==> src/rtl/dsa_job_ctrl_pkg.sv <==
// Shared definitions for the bilinear downscaler job controller:
// register map, control/status bit positions, FSM states, reset config
// values and the job validation helper.
package dsa_job_ctrl_pkg;

  localparam logic [3:0] ADDR_CTRL   = 4'd0;
  localparam logic [3:0] ADDR_STATUS = 4'd1;
  localparam logic [3:0] ADDR_IN_W   = 4'd2;
  localparam logic [3:0] ADDR_IN_H   = 4'd3;
  localparam logic [3:0] ADDR_SCALE  = 4'd4;
  localparam logic [3:0] ADDR_NCH    = 4'd5;
  localparam logic [3:0] ADDR_OUT_W  = 4'd6;
  localparam logic [3:0] ADDR_OUT_H  = 4'd7;
  localparam logic [3:0] ADDR_CYCLES = 4'd8;

  localparam int CTRL_START  = 0;
  localparam int CTRL_ABORT  = 1;
  localparam int CTRL_IRQ_EN = 2;

  localparam int ST_BUSY    = 0;
  localparam int ST_DONE    = 1;
  localparam int ST_ERR     = 2;
  localparam int ST_ABORTED = 3;

  localparam logic [15:0] RST_IN_W  = 16'd64;
  localparam logic [15:0] RST_IN_H  = 16'd64;
  localparam logic [15:0] RST_SCALE = 16'd205;
  localparam logic [15:0] RST_NCH   = 16'd1;

  // Largest legal scale factor in Q8.8 (1.0, i.e. no upscaling)
  localparam logic [15:0] SCALE_MAX = 16'd256;

  typedef enum logic [2:0] {
    IDLE,
    CHECK,
    LAUNCH,
    WAIT,
    NEXT,
    ABORT
  } state_t;

  // A job is rejected when any dimension or the scale is zero, the scale
  // upscales, the plane does not fit the core address space, or the channel
  // count is outside 1..nch.
  function automatic logic job_invalid(input logic [15:0] w,
                                       input logic [15:0] h,
                                       input logic [15:0] s,
                                       input logic [15:0] n,
                                       input int          aw,
                                       input int          nch);
    logic [31:0] area;
    area = {16'd0, w} * {16'd0, h};
    return (w == 16'd0) || (h == 16'd0) || (s == 16'd0) || (s > SCALE_MAX) ||
           (area > (32'd1 << aw)) || (n == 16'd0) || (n > 16'(nch));
  endfunction

endpackage

==> src/rtl/dsa_job_ctrl_reg_file.sv <==
// Host-visible register file: shadow config registers, CTRL strobes,
// sticky STATUS bits with write-one-to-clear, and a registered read port.
module dsa_job_ctrl_reg_file
  import dsa_job_ctrl_pkg::*;
(
  input  logic        clk_50,
  input  logic        rst_n,
  input  logic [3:0]  reg_addr_i,
  input  logic [31:0] reg_wdata_i,
  input  logic        reg_we_i,
  input  logic        reg_re_i,
  output logic [31:0] reg_rdata_o,
  output logic        reg_rvalid_o,
  output logic        start_req_o,
  output logic        abort_req_o,
  output logic        irq_o,
  output logic [15:0] in_w_o,
  output logic [15:0] in_h_o,
  output logic [15:0] scale_o,
  output logic [15:0] nch_act_o,
  input  logic        busy_i,
  input  logic [7:0]  ch_i,
  input  logic        done_set_i,
  input  logic        done_clr_i,
  input  logic        err_set_i,
  input  logic        aborted_set_i,
  input  logic [15:0] out_w_i,
  input  logic [15:0] out_h_i,
  input  logic [31:0] cycles_i
);

  logic [15:0] in_w_q, in_h_q, scale_q, nch_q;
  logic        irq_en_q;
  logic        done_q, err_q, aborted_q;
  logic        done_d, err_d, aborted_d;
  logic        ctrl_wr, status_wr;
  logic [31:0] rdata_d, rdata_q;
  logic        rvalid_q;
  logic        wdata_unused;

  assign wdata_unused = ^reg_wdata_i[31:16];

  assign ctrl_wr     = reg_we_i && (reg_addr_i == ADDR_CTRL);
  assign status_wr   = reg_we_i && (reg_addr_i == ADDR_STATUS);
  assign start_req_o = ctrl_wr && reg_wdata_i[CTRL_START];
  assign abort_req_o = ctrl_wr && reg_wdata_i[CTRL_ABORT];

  assign in_w_o       = in_w_q;
  assign in_h_o       = in_h_q;
  assign scale_o      = scale_q;
  assign nch_act_o    = nch_q;
  assign irq_o        = done_q & irq_en_q;
  assign reg_rdata_o  = rdata_q;
  assign reg_rvalid_o = rvalid_q;

  // Host writes to the shadow config registers and the IRQ enable
  always_ff @(posedge clk_50 or negedge rst_n) begin
    if (!rst_n) begin
      in_w_q   <= RST_IN_W;
      in_h_q   <= RST_IN_H;
      scale_q  <= RST_SCALE;
      nch_q    <= RST_NCH;
      irq_en_q <= 1'b0;
    end else if (reg_we_i) begin
      case (reg_addr_i)
        ADDR_CTRL:  irq_en_q <= reg_wdata_i[CTRL_IRQ_EN];
        ADDR_IN_W:  in_w_q   <= reg_wdata_i[15:0];
        ADDR_IN_H:  in_h_q   <= reg_wdata_i[15:0];
        ADDR_SCALE: scale_q  <= reg_wdata_i[15:0];
        ADDR_NCH:   nch_q    <= reg_wdata_i[15:0];
        default:    ;
      endcase
    end
  end

  // Sticky status bits: a hardware set in the same cycle beats any clear
  always_comb begin
    done_d    = done_set_i    | (done_q    & ~(status_wr & reg_wdata_i[ST_DONE]) & ~done_clr_i);
    err_d     = err_set_i     | (err_q     & ~(status_wr & reg_wdata_i[ST_ERR]));
    aborted_d = aborted_set_i | (aborted_q & ~(status_wr & reg_wdata_i[ST_ABORTED]));
  end

  // Status bit registers
  always_ff @(posedge clk_50 or negedge rst_n) begin
    if (!rst_n) begin
      done_q    <= 1'b0;
      err_q     <= 1'b0;
      aborted_q <= 1'b0;
    end else begin
      done_q    <= done_d;
      err_q     <= err_d;
      aborted_q <= aborted_d;
    end
  end

  // Read mux; unmapped addresses read as zero
  always_comb begin
    rdata_d = '0;
    case (reg_addr_i)
      ADDR_CTRL:   rdata_d[CTRL_IRQ_EN] = irq_en_q;
      ADDR_STATUS: begin
        rdata_d[ST_BUSY]    = busy_i;
        rdata_d[ST_DONE]    = done_q;
        rdata_d[ST_ERR]     = err_q;
        rdata_d[ST_ABORTED] = aborted_q;
        rdata_d[15:8]       = ch_i;
      end
      ADDR_IN_W:   rdata_d = {16'd0, in_w_q};
      ADDR_IN_H:   rdata_d = {16'd0, in_h_q};
      ADDR_SCALE:  rdata_d = {16'd0, scale_q};
      ADDR_NCH:    rdata_d = {16'd0, nch_q};
      ADDR_OUT_W:  rdata_d = {16'd0, out_w_i};
      ADDR_OUT_H:  rdata_d = {16'd0, out_h_i};
      ADDR_CYCLES: rdata_d = cycles_i;
      default:     rdata_d = '0;
    endcase
  end

  // Read response one cycle after the strobe, data held at zero otherwise
  always_ff @(posedge clk_50 or negedge rst_n) begin
    if (!rst_n) begin
      rdata_q  <= '0;
      rvalid_q <= 1'b0;
    end else begin
      rdata_q  <= reg_re_i ? rdata_d : 32'd0;
      rvalid_q <= reg_re_i;
    end
  end

endmodule

==> src/rtl/dsa_job_ctrl.sv <==
// Job controller for one bilinear_seq core: latches the host config at
// START, validates it, runs the core once per colour channel, guards each
// run with a watchdog and reports completion, errors and aborts.
module dsa_job_ctrl
  import dsa_job_ctrl_pkg::*;
#(
  parameter  int AW      = 12,
  parameter  int NCH     = 3,
  parameter  int TIMEOUT = 2**20,
  localparam int CHW     = (NCH > 1) ? $clog2(NCH) : 1
) (
  input  logic            clk_50,
  input  logic            rst_n,
  input  logic [3:0]      reg_addr_i,
  input  logic [31:0]     reg_wdata_i,
  input  logic            reg_we_i,
  input  logic            reg_re_i,
  output logic [31:0]     reg_rdata_o,
  output logic            reg_rvalid_o,
  output logic            irq_o,
  output logic            core_start_o,
  output logic            core_srst_n_o,
  input  logic            core_busy_i,
  input  logic            core_done_i,
  output logic [15:0]     core_in_w_o,
  output logic [15:0]     core_in_h_o,
  output logic [15:0]     core_scale_o,
  input  logic [15:0]     core_out_w_i,
  input  logic [15:0]     core_out_h_i,
  output logic [CHW-1:0]  ch_sel_o
);

  state_t          state_q;
  logic [CHW-1:0]  ch_q, ch_sel_q;
  logic            core_start_q, srst_n_q, abort_cnt_q;
  logic [31:0]     wd_q, cycles_q;
  logic [15:0]     out_w_q, out_h_q;
  logic [15:0]     act_in_w_q, act_in_h_q, act_scale_q, act_nch_q;

  logic [15:0]     shd_in_w, shd_in_h, shd_scale, shd_nch;
  logic            start_req, abort_req;
  logic            start_ok, active, wd_expired, job_bad, last_ch, abort_hit;
  logic            done_set, done_clr, err_set, aborted_set;
  logic            unused_inputs;

  assign unused_inputs = core_busy_i;

  assign core_start_o  = core_start_q;
  assign core_srst_n_o = srst_n_q;
  assign ch_sel_o      = ch_sel_q;
  assign core_in_w_o   = act_in_w_q;
  assign core_in_h_o   = act_in_h_q;
  assign core_scale_o  = act_scale_q;

  dsa_job_ctrl_reg_file u_regs (
    .clk_50        (clk_50),
    .rst_n         (rst_n),
    .reg_addr_i    (reg_addr_i),
    .reg_wdata_i   (reg_wdata_i),
    .reg_we_i      (reg_we_i),
    .reg_re_i      (reg_re_i),
    .reg_rdata_o   (reg_rdata_o),
    .reg_rvalid_o  (reg_rvalid_o),
    .start_req_o   (start_req),
    .abort_req_o   (abort_req),
    .irq_o         (irq_o),
    .in_w_o        (shd_in_w),
    .in_h_o        (shd_in_h),
    .scale_o       (shd_scale),
    .nch_act_o     (shd_nch),
    .busy_i        (active),
    .ch_i          (8'(ch_q)),
    .done_set_i    (done_set),
    .done_clr_i    (done_clr),
    .err_set_i     (err_set),
    .aborted_set_i (aborted_set),
    .out_w_i       (out_w_q),
    .out_h_i       (out_h_q),
    .cycles_i      (cycles_q)
  );

  // Decisions shared by the FSM and the status-bit strobes
  always_comb begin
    start_ok    = start_req && !abort_req;
    active      = (state_q != IDLE);
    wd_expired  = (wd_q > 32'(TIMEOUT));
    job_bad     = job_invalid(act_in_w_q, act_in_h_q, act_scale_q, act_nch_q, AW, NCH);
    last_ch     = (16'(ch_q) == (act_nch_q - 16'd1));
    abort_hit   = (active && (state_q != ABORT) && abort_req) ||
                  ((state_q == WAIT) && !core_done_i && wd_expired);
    done_clr    = !active && start_ok;
    done_set    = (state_q == NEXT) && last_ch && !abort_hit;
    err_set     = ((state_q == CHECK) && job_bad && !abort_hit) ||
                  ((state_q == WAIT) && !core_done_i && wd_expired) ||
                  (active && start_ok);
    aborted_set = (state_q == ABORT) && abort_cnt_q;
  end

  // Job sequencer with cycle counter, watchdog and registered core controls
  always_ff @(posedge clk_50 or negedge rst_n) begin
    if (!rst_n) begin
      state_q      <= IDLE;
      ch_q         <= '0;
      ch_sel_q     <= '0;
      core_start_q <= 1'b0;
      srst_n_q     <= 1'b1;
      abort_cnt_q  <= 1'b0;
      wd_q         <= '0;
      cycles_q     <= '0;
      out_w_q      <= '0;
      out_h_q      <= '0;
      act_in_w_q   <= '0;
      act_in_h_q   <= '0;
      act_scale_q  <= '0;
      act_nch_q    <= '0;
    end else begin
      core_start_q <= 1'b0;
      if (active && (cycles_q != 32'hFFFF_FFFF)) cycles_q <= cycles_q + 32'd1;
      if (abort_hit) begin
        state_q     <= ABORT;
        srst_n_q    <= 1'b0;
        abort_cnt_q <= 1'b0;
      end else begin
        case (state_q)
          IDLE: if (start_ok) begin
            act_in_w_q  <= shd_in_w;
            act_in_h_q  <= shd_in_h;
            act_scale_q <= shd_scale;
            act_nch_q   <= shd_nch;
            cycles_q    <= '0;
            ch_q        <= '0;
            state_q     <= CHECK;
          end
          CHECK: if (job_bad) begin
            state_q <= IDLE;
          end else begin
            ch_sel_q     <= ch_q;
            core_start_q <= 1'b1;
            state_q      <= LAUNCH;
          end
          LAUNCH: begin
            wd_q    <= '0;
            state_q <= WAIT;
          end
          WAIT: if (core_done_i) begin
            out_w_q <= core_out_w_i;
            out_h_q <= core_out_h_i;
            state_q <= NEXT;
          end else begin
            wd_q <= wd_q + 32'd1;
          end
          NEXT: if (last_ch) begin
            state_q <= IDLE;
          end else begin
            ch_q         <= ch_q + 1'b1;
            ch_sel_q     <= ch_q + 1'b1;
            core_start_q <= 1'b1;
            state_q      <= LAUNCH;
          end
          ABORT: if (abort_cnt_q) begin
            srst_n_q <= 1'b1;
            state_q  <= IDLE;
          end else begin
            abort_cnt_q <= 1'b1;
          end
          default: state_q <= IDLE;
        endcase
      end
    end
  end

endmodule
==> config.mk <==
export PLATFORM = ihp-sg13g2
export DESIGN_NAME = dsa_job_ctrl
export DESIGN_NICKNAME = d
export VERILOG_FILES = /design/src/rtl/dsa_job_ctrl_pkg.sv /design/src/rtl/dsa_job_ctrl_reg_file.sv /design/src/rtl/dsa_job_ctrl.sv
export SDC_FILE = /design/constraint.sdc
export NUM_CORES = 1
export LEC_CHECK = 0
export BUFFER_PORTS_ARGS = -buffer_cell sg13g2_buf_2
export CORE_MARGIN = 20
export CORE_UTILIZATION = 40
export CTS_CLUSTER_DIAMETER = 200
export DETAILED_ROUTE_END_ITERATION = 12
export SLEW_MARGIN = 20
export SYNTH_ARGS = -nofsm -noshare
export SYNTH_HDL_FRONTEND = slang
export SYNTH_SLANG_ARGS = --single-unit
export TNS_END_PERCENT = 5
==> constraint.sdc <==
create_clock -name clk_50 -period 8.66 [get_ports clk_50]
set_input_delay 1.299 -clock clk_50 [delete_from_list [all_inputs] [get_ports clk_50]]
set_output_delay 1.299 -clock clk_50 [all_outputs]
set_load 0.03 [all_outputs]
==> metrics, run 1 <==
post-synthesis mux area share 0.06574; hold crit path type reg -> reg; worst-skew pair later-pin latency ~0.27 ns; largest family of logic cells by synthesized area simple AND/OR/NAND/NOR gates; RSZ-0062 raised after global routing no; share of cells above drive strength 1 0.06631; postcts setup bufs 0; vias in the first global route about 23,000; WP data required a little under 9 ns; Final Total Pwr 5.906 mW; Worst-path clk slew 0.03 ns; Synth Net Count 3,582; Final nets 3,643; DR WL/cell 28.53 um; crit-path max FO 8; Worst path slowest cell nand4_1; Avg Inst Size Synth 13.70 um2; DR DRC count 0; Compound-Gate Fraction of Synth Area 0.1512; CTS tree built; root buffer cell buf_16; clk sinks 271; Min Hold Slack 0.2829 ns; Fillers 7,399; Metal4 wire length about 4000 um; FP Rows 90; PwrDens 121.5 nW/um2; final slew viol count 0; XOR/XNOR Fraction of Synth Area 0.1302; Seq/Total Area, Yosys 0.2763; clock buffer depth 3; Layout area overhead 1.167%; total routed wirelength 102,000 um; P_leak 4548 nW; Die Wd 386.6 um; most used cell, CP buf_1; sum of negative setup slack 0 ns; final setup skew 0.01098 ns; Hold Fails Final Rpt 0; Syn Inst Count 3,508; global route overflow 0; post-cts sizing count 0; port bufs 142; Final min period 5.392 ns; die height 386.6 um; GPL Wtd Cong 0.5666; initial drt markers 1,429; crit end category flop; Critical Path AT 5.52 ns; routed via count 23,790; largest net degree at the start of global routing 9; outcome completed; Synth Register Bits 271; ys flop type dfrbpq_1; Routed Antenna Nets 0; Slew HR 0.7496; simple-gate share of the synthesized area 0.2677; H-tree depth 3; first drt pass iteration count 6; Worst VDD drop 4.362 mV; Startpoint Class flop; Post-DP HPWL 84,930 um; max_cap viols 0; first-pass GRT wire length 156,000 um; antenna violations before repair 0; Critical Setup Path Class reg -> reg; Tot GR Track Use 0.08669; slew of the pin with the lowest slew margin 0.6278 ns; synth warn 1; Post-Syn Area 48,050 um2; Vias/cell between 6 and 7; Peak Freq approximately 190 MHz; max-fanout violation count 0; Initial Util 0.4082; # IOs between 150 and 200; number of CTS-inserted buffers 43; fin util 0.4129; n_diodes 0; Core Area 117,700 um2; # hold bufs at CTS 0; wire length on Metal3 between 40,000 and 50,000 um; DRT Metal2 WL 49,660 um; Setup Viol. Count Final 0; die area 149,500 um2; Tcrit/Tclk final 0.6227; Well Taps 0; max incr delay on CP around 0.44 ns; Cell variety after synth 38
==> power by group <==
| part | switching [mW] | internal, mW |
|---|---|---|
| Clock | 0.378 | 0.822 |
| Sequential | 0.174 | 2.05 |
| Combinational | 1.48 | 0.991 |
| Total | 2.04 | 3.87 |
==> flip-flops by register name (all words and copies together), names as in the netlist, 3 cells and up <==
signal / count
act_nch_q: 16
wd_q: 32
u_regs.reg_rdata_o: 32
out_w_q: 16
core_in_w_o: 16
u_regs.in_w_o: 16
out_h_q: 16
u_regs.in_h_o: 16
u_regs.scale_o: 16
core_scale_o: 16
state_q: 3
u_regs.nch_act_o: 16
cycles_q: 32
core_in_h_o: 16
==> Yosys cell counts (4+ instances only) <==
library cell / instances / area share
a21oi_2: 10 / 0.0030
nor2b_1: 42 / 0.0079
a22oi_1: 123 / 0.028
buf_1: 225 / 0.034
nor3_2: 4 / 0.0014
xnor2_1: 289 / 0.087
nand3b_1: 18 / 0.0048
nor4_1: 49 / 0.011
a221oi_1: 44 / 0.013
nor2_1: 197 / 0.030
nand3_1: 124 / 0.023
nand2_1: 458 / 0.069
nor2_2: 6 / 0.0014
o21ai_1: 292 / 0.055
xor2_1: 142 / 0.043
nand2_2: 18 / 0.0041
mux2_1: 173 / 0.065
or3_1: 16 / 0.0042
buf_8: 63 / 0.031
buf_16: 18 / 0.017
and2_1: 139 / 0.026
nor3_1: 82 / 0.015
a21oi_1: 166 / 0.031
or4_1: 10 / 0.0030
nand2b_1: 67 / 0.013
or2_1: 78 / 0.015
inv_1: 74 / 0.0084
and4_1: 17 / 0.0051
buf_4: 34 / 0.010
a21o_1: 78 / 0.021
nand4_1: 96 / 0.022
dfrbpq_1: 271 / 0.28
nor4_2: 5 / 0.0023
and3_1: 33 / 0.0087
buf_2: 44 / 0.0083
==> worst max-delay path: cells and delay by family (launching register included) <==
family / cells / cell delay [ns]
AOI/OAI and AO/OA: 7 / 1.35
DFF: 1 / 0.19
and+or+nand+nor: 8 / 1.59
muxes: 1 / 0.15
buffers and inverters: 5 / 0.96
xor gates and xnor gates: 4 / 0.98
==> metal layers <==
layer,up-vias,GRT usage,part of all wire
Metal5,-,0,0.00038
Metal4,6,0.003259,0.039
Metal3,604,0.1497,0.47
Metal2,10890,0.1984,0.49
Metal1,12280,-,-
==> layout by cell type (no fill, tap or decap), types with 44 or more instances in the layout <==
cell,count
buf_16,49
and2_1,139
a21oi_1,166
a22oi_1,123
nand2_1,458
nand4_1,96
mux2_1,173
nor2_1,197
xor2_1,142
nand3_1,124
xnor2_1,289
nor4_1,49
buf_2,142
nand2b_1,67
a21o_1,78
a221oi_1,44
o21ai_1,292
dfrbpq_1,271
inv_1,75
or2_1,78
nor3_1,82
buf_1,258
==> final timing paths <==
kind                                start  cells after the start  slack [ns]                      to
setup / recovery           core_in_h_o[5]                     25        3.27             ch_sel_o[0]
hold / removal                   wd_q[21]                      1        0.28                wd_q[21]
setup reg to reg           core_in_h_o[5]                     25        3.27             ch_sel_o[0]
hold reg to reg                  wd_q[21]                      1        0.28                wd_q[21]
max in group asynchronous           rst_n                      7        6.04  u_regs.reg_rdata_o[25]
min in group asynchronous           rst_n                      1        1.29                wd_q[27]
==> layout make-up <==
class,count,area (um2),area share
clock buffer,49,2223,0.04572
inverter,74,402.8,0.008285
multi-input combinational,2779,29550,0.6078
sequential,271,13280,0.2731
timing repair buffer,400,3161,0.06501
clock inverter,1,5.443,0.0001120
==> kinds of logic after synthesis <==
logic type	count (synthesis)
compound gates	713
xor+xnor	431
buf+inv	458
flops	271
mux	174
simple gates	1461
==> metrics by stage <==
| step | setup slack (ns) | cell area (um2) | instances |
|---|---|---|---|
| after detailed placement | 3.224 | 46390 | 3524 |
| after CTS | 3.205 | 48620 | 3574 |
| final | 3.268 | 48620 | 3574 |
| after global placement | 3.275 | 46390 | 3524 |
| after global routing | 2.711 | 48620 | 3574 |
| after floorplan | 4.806 | 48050 | 3508 |
No activity file was read; power rests on OpenSTA's default activity.
==> run 2: changes to the inputs <==
Clock period 8.66 ns to 5.25 ns, I/O delays scaled along.
==> metrics, run 2 (synthesis results as in run 1) <==
routed via count approximately 24,000; Fillers 7,372; switching share of power 0.3451; clock share of power 0.204; final slew viol count 0; DR WL/cell between 20 and 30 um; total routed wirelength around 100,000 um; WP data required 5.40 ns; Final nets about 3,700; GPL Wtd Cong 0.5655; Peak Freq 208.1 MHz; Metal4 usage 0.002051; Comb power frac 0.418; max-fanout violation count 0; commonest non-fill, non-tap cell in the layout nand2_1; Routed Antenna Nets 0; Placed Instances 3,556; post-cts sizing count 0; Startpoint Class flop; Worst Setup SP core_in_h_o[7]; Well Taps 0; postcts setup bufs 0; Core Area about 120,000 um2; H-tree depth 3; crit end category flop; Slew HR 0.7496; final non-filler cell total 3,611; vias in the first global route 23,550; Vias/cell 6.629; # IOs 160; Tot GR Track Use 0.08698; multi-input logic area 29,550 um2; final instance area 48,910 um2; first-pass GRT wire length roughly 160,000 um; crit-path max FO 8; Hold Fails Final Rpt 0; first drt pass iteration count 5; number of CTS-inserted buffers 43; largest net degree at the start of global routing 9; global route overflow 0; Setup Viol. Count Final 0; clk sinks 271; PwrDens between 150 and 200 nW/um2; Sequential Area between 10,000 and 15,000 um2; worst r2r src core_in_h_o[7]; outcome completed; Post-DP HPWL 85,230 um; initial drt markers 1,442; worst setup path end ch_sel_o[1]; sum of negative setup slack 0 ns; die area 149,500 um2; gr busiest metal Metal2; internal reg-to-reg setup slack roughly 0.44 ns; Worst-path clk slew about 0.03 ns; internal power around 6.4 mW; CTS tree built; final setup skew 0.009819 ns; clock buffer depth 3; Critical Path AT roughly 5.0 ns; root buffer cell buf_16; # hold bufs at CTS 0; slew of the pin with the lowest slew margin 0.6278 ns; Area after DPL ~47,000 um2; share of cells above drive strength 1 0.06923; antenna violations before repair 0; n_diodes 0; Reg2Reg Depth 25; hold crit path type reg -> reg; Critical Setup Path Class reg -> reg; die height 386.6 um; most frequent cells in the layout nand2_1, o21ai_1, xnor2_1; switching power between 3 and 4 mW; Metal3 Usage GRT 0.1499; max_cap viols 0; Tcrit/Tclk final 0.9154; Initial Util 0.4082; port bufs between 100 and 150; worst-skew pair later-pin latency 0.27 ns; Die Wd 386.6 um; FP Rows 90; Final min period 4.806 ns; DR DRC count 0; Metal2 usage 0.2001; Reg power frac 0.378; Worst VDD drop 7.046 mV; Worst R2R End ch_sel_o[1]; P_leak 4537 nW; Layout area overhead 1.775%
-- run 2: cell types whose count changed in the layout (fill, tap and decap cells not counted), sizes merged --
| cell | delta |
|---|---|
| buf | +37 |
-- run 2: layer usage --
layer	wire length [um]	up-vias
Metal1	-	12370
Metal2	49860	10930
Metal3	48300	620
Metal4	4108	21
Metal5	243	-
-- run 2: area by class of cell --
class	instances	share of cell area
repair buffers	437	0.07060
clock inverters	1	0.0001113
flip-flops and latches	271	0.2715
clock buffers	49	0.04545
inverters	74	0.008236
multi-input cells	2779	0.6042
-- run 2: worst min path at each step --
stage                     startpoint        to  slack [ns]  cells past startpoint
after global routing        wd_q[24]  wd_q[24]        0.29                      1
after global placement      wd_q[30]  wd_q[30]        0.27                      1
after floorplan             wd_q[31]  wd_q[31]        0.26                      2
after detailed placement    wd_q[24]  wd_q[24]        0.28                      1
final                       wd_q[30]  wd_q[30]        0.28                      1
after CTS                   wd_q[22]  wd_q[22]        0.29                      1
-- run 2: power groups by stage --
stage	clock (mW)	sequential (mW)	combinational, mW
floorplan	0	3.59	3.57
global placement	0	3.71	3.98
detailed placement	0	3.71	4.05
CTS	1.99	3.69	4.06
global route	2.07	3.74	4.52
finish	1.99	3.69	4.09
-- run 2: metrics by stage --
stage | hold slack (ns) | util | power, mW | setup WS [ns]
after CTS | 0.2858 | 0.4151 | 9.750 | 0.3703
after global routing | 0.2910 | 0.4154 | 10.33 | -0.01847
final | 0.2822 | 0.4154 | 9.773 | 0.4441
after floorplan | 0.2624 | - | 7.165 | 1.396
after detailed placement | 0.2786 | 0.3962 | 7.761 | 0.3829
after global placement | 0.2744 | 0.3962 | 7.691 | 0.4368
-- run 2: critical path, cell delays in order, from the launching register on --
cell      delay, ns
dfrbpq_1       0.27
buf_1          0.22
buf_1          0.19
buf_1          0.13
nand4_1        0.12
o21ai_1        0.14
xnor2_1        0.16
xnor2_1        0.20
xor2_1         0.25
xor2_1         0.24
nor4_1         0.11
or4_1          0.31
xnor2_1        0.20
xor2_1         0.28
o21ai_1        0.09
a221oi_1       0.28
nand3_1        0.16
a21o_1         0.19
a21oi_2        0.09
o21ai_1        0.19
a22oi_1        0.17
mux2_2         0.16
nand4_1        0.10
buf_1          0.18
o21ai_1        0.08
mux2_1         0.18
==> run 3: changes to the inputs <==
Settings changed: CTS_BUF_LIST set to sg13g2_buf_4 sg13g2_buf_8.
==> metrics, run 3 (synthesis results as in run 1) <==
Tcrit/Tclk final 0.9172; Well Taps 0; worst-skew pair later-pin latency 0.30 ns; global route overflow 0; Worst VDD drop between 7 and 8 mV; initial drt markers roughly 1,500; crit end category flop; die area 149,500 um2; DRT Metal2 WL 49,780 um; Peak Freq 207.7 MHz; antenna violations before repair 0; # IOs 160; # hold bufs at CTS 0; internal reg-to-reg setup slack 0.43 ns; Core Area ~120,000 um2; clk sinks between 200 and 300; DR WL/cell 28.24 um; max-fanout violation count 0; largest net degree at the start of global routing 9; PwrDens around 190 nW/um2; Setup Viol. Count Final 0; Slew HR 0.7502; n_diodes 0; P_leak 4564 nW; CTS tree built; Final min period 4.815 ns; final slew viol count 0; worst hold start wd_q[21]; max_cap viols 0; Die Wd 386.6 um; Critical Setup Path Class reg -> reg; Worst R2R End ch_sel_o[1]; GPL Wtd Cong 0.5655; Routed Antenna Nets 0; Startpoint Class flop; PnR worst setup slack ~0.43 ns; FP Rows 90; DR DRC count 0; Initial Util 0.4082; Layout area overhead -0.4001%; hold endpoint wd_q[21]; first drt pass iteration count 4; wire length on Metal3 48,370 um; Hold Crit Depth 1; WP data required 5.43 ns; post-cts sizing count 0; Metal4 wire length 3730 um; Worst-path clk slew 0.04 ns; Vias/cell about 6.6; Final nets 3,683; Final Total Pwr 8.975 mW; vias in the first global route around 24,000; H-tree depth 3; total routed wirelength 102,000 um; slew of the pin with the lowest slew margin 0.6263 ns; sum of negative setup slack 0 ns; outcome completed; crit-path max FO 8; Hold Fails Final Rpt 0; final setup skew 0.01295 ns; number of CTS-inserted buffers 43; Critical Path AT roughly 5 ns; clock buffer depth 3; most frequent cells in the layout nand2_1, o21ai_1, xnor2_1; Reg2Reg Depth 25; worst r2r src core_in_h_o[7]; Min Hold Slack 0.2843 ns; port bufs between 100 and 150; share of cells above drive strength 1 0.06918; Tot GR Track Use 0.08654; Post-DP HPWL between 80,000 and 90,000 um; commonest non-fill, non-tap cell in the layout nand2_1; routed via count 23,800; first-pass GRT wire length 155,500 um; die height 386.6 um; hold crit path type reg -> reg; Place WS 0.3829 ns; root buffer cell buf_8
run 3: changes by cell type in the layout (fill, tap and decap cells not counted):
cell	delta
buf_16	-49
buf_8	+49
buf_1	+3
run 3: per-layer routing:
| metal | vias up | share of wire | GRT usage |
|---|---|---|---|
| Metal5 | - | 0.0016 | 0.0004781 |
| Metal4 | 14 | 0.037 | 0.002473 |
| Metal3 | 554 | 0.47 | 0.1495 |
| Metal2 | 10850 | 0.49 | 0.1981 |
| Metal1 | 12380 | - | - |
run 3: cell type report:
type                    instances  area (um2)
clock inverters                 1       5.443
clock buffers                  49        1156
multi-input cells            2779       29550
fillers                      7481       69870
inverters                      74       402.8
flip-flops and latches        271       13280
repair buffers                440        3475
run 3: power by group:
part           switching (mW)  internal (mW)
sequential              0.306           3.38
clock                   0.510          0.687
combinational            2.43           1.65
run 3: stage by stage:
stage	std cells	utilization	area, um2
floorplan	3508	-	48050
global placement	3556	0.3962	46640
detailed placement	3556	0.3962	46640
CTS	3606	0.4060	47800
global route	3614	0.4065	47860
finish	3614	0.4065	47860
run 3: what timing repair did:
action / 4_1_cts / 5_1_grt
endpoints found under the hold margin: 0 / 0
setup endpoints to repair: 0 / 4
setup buffers: 0 / 8
run 3: how the worst max path moves through the flow:
stage	start	end	slack [ns]	cells after the start
4_1_cts	core_in_h_o[7]	ch_sel_o[1]	0.37	25
6_report	core_in_h_o[7]	ch_sel_o[1]	0.43	25
3_3_place_gp	core_in_w_o[11]	ch_sel_o[1]	0.44	24
2_1_floorplan	core_in_h_o[7]	ch_sel_o[1]	1.40	27
3_5_place_dp	core_in_h_o[7]	ch_sel_o[1]	0.38	25
5_1_grt	core_in_w_o[9]	ch_sel_o[0]	-0.01	25
run 3: worst max-delay path: stages, from the launching register on:
cell      delay [ns]
dfrbpq_1        0.27
buf_1           0.22
buf_1           0.19
buf_1           0.13
nand4_1         0.13
o21ai_1         0.14
xnor2_1         0.16
xnor2_1         0.19
xor2_1          0.25
xor2_1          0.24
nor4_1          0.11
or4_1           0.31
xnor2_1         0.20
xor2_1          0.28
o21ai_1         0.09
a221oi_1        0.28
nand3_1         0.16
a21o_1          0.19
a21oi_2         0.09
o21ai_1         0.19
a22oi_1         0.17
mux2_2          0.16
nand4_1         0.10
buf_1           0.18
o21ai_1         0.08
mux2_1          0.18
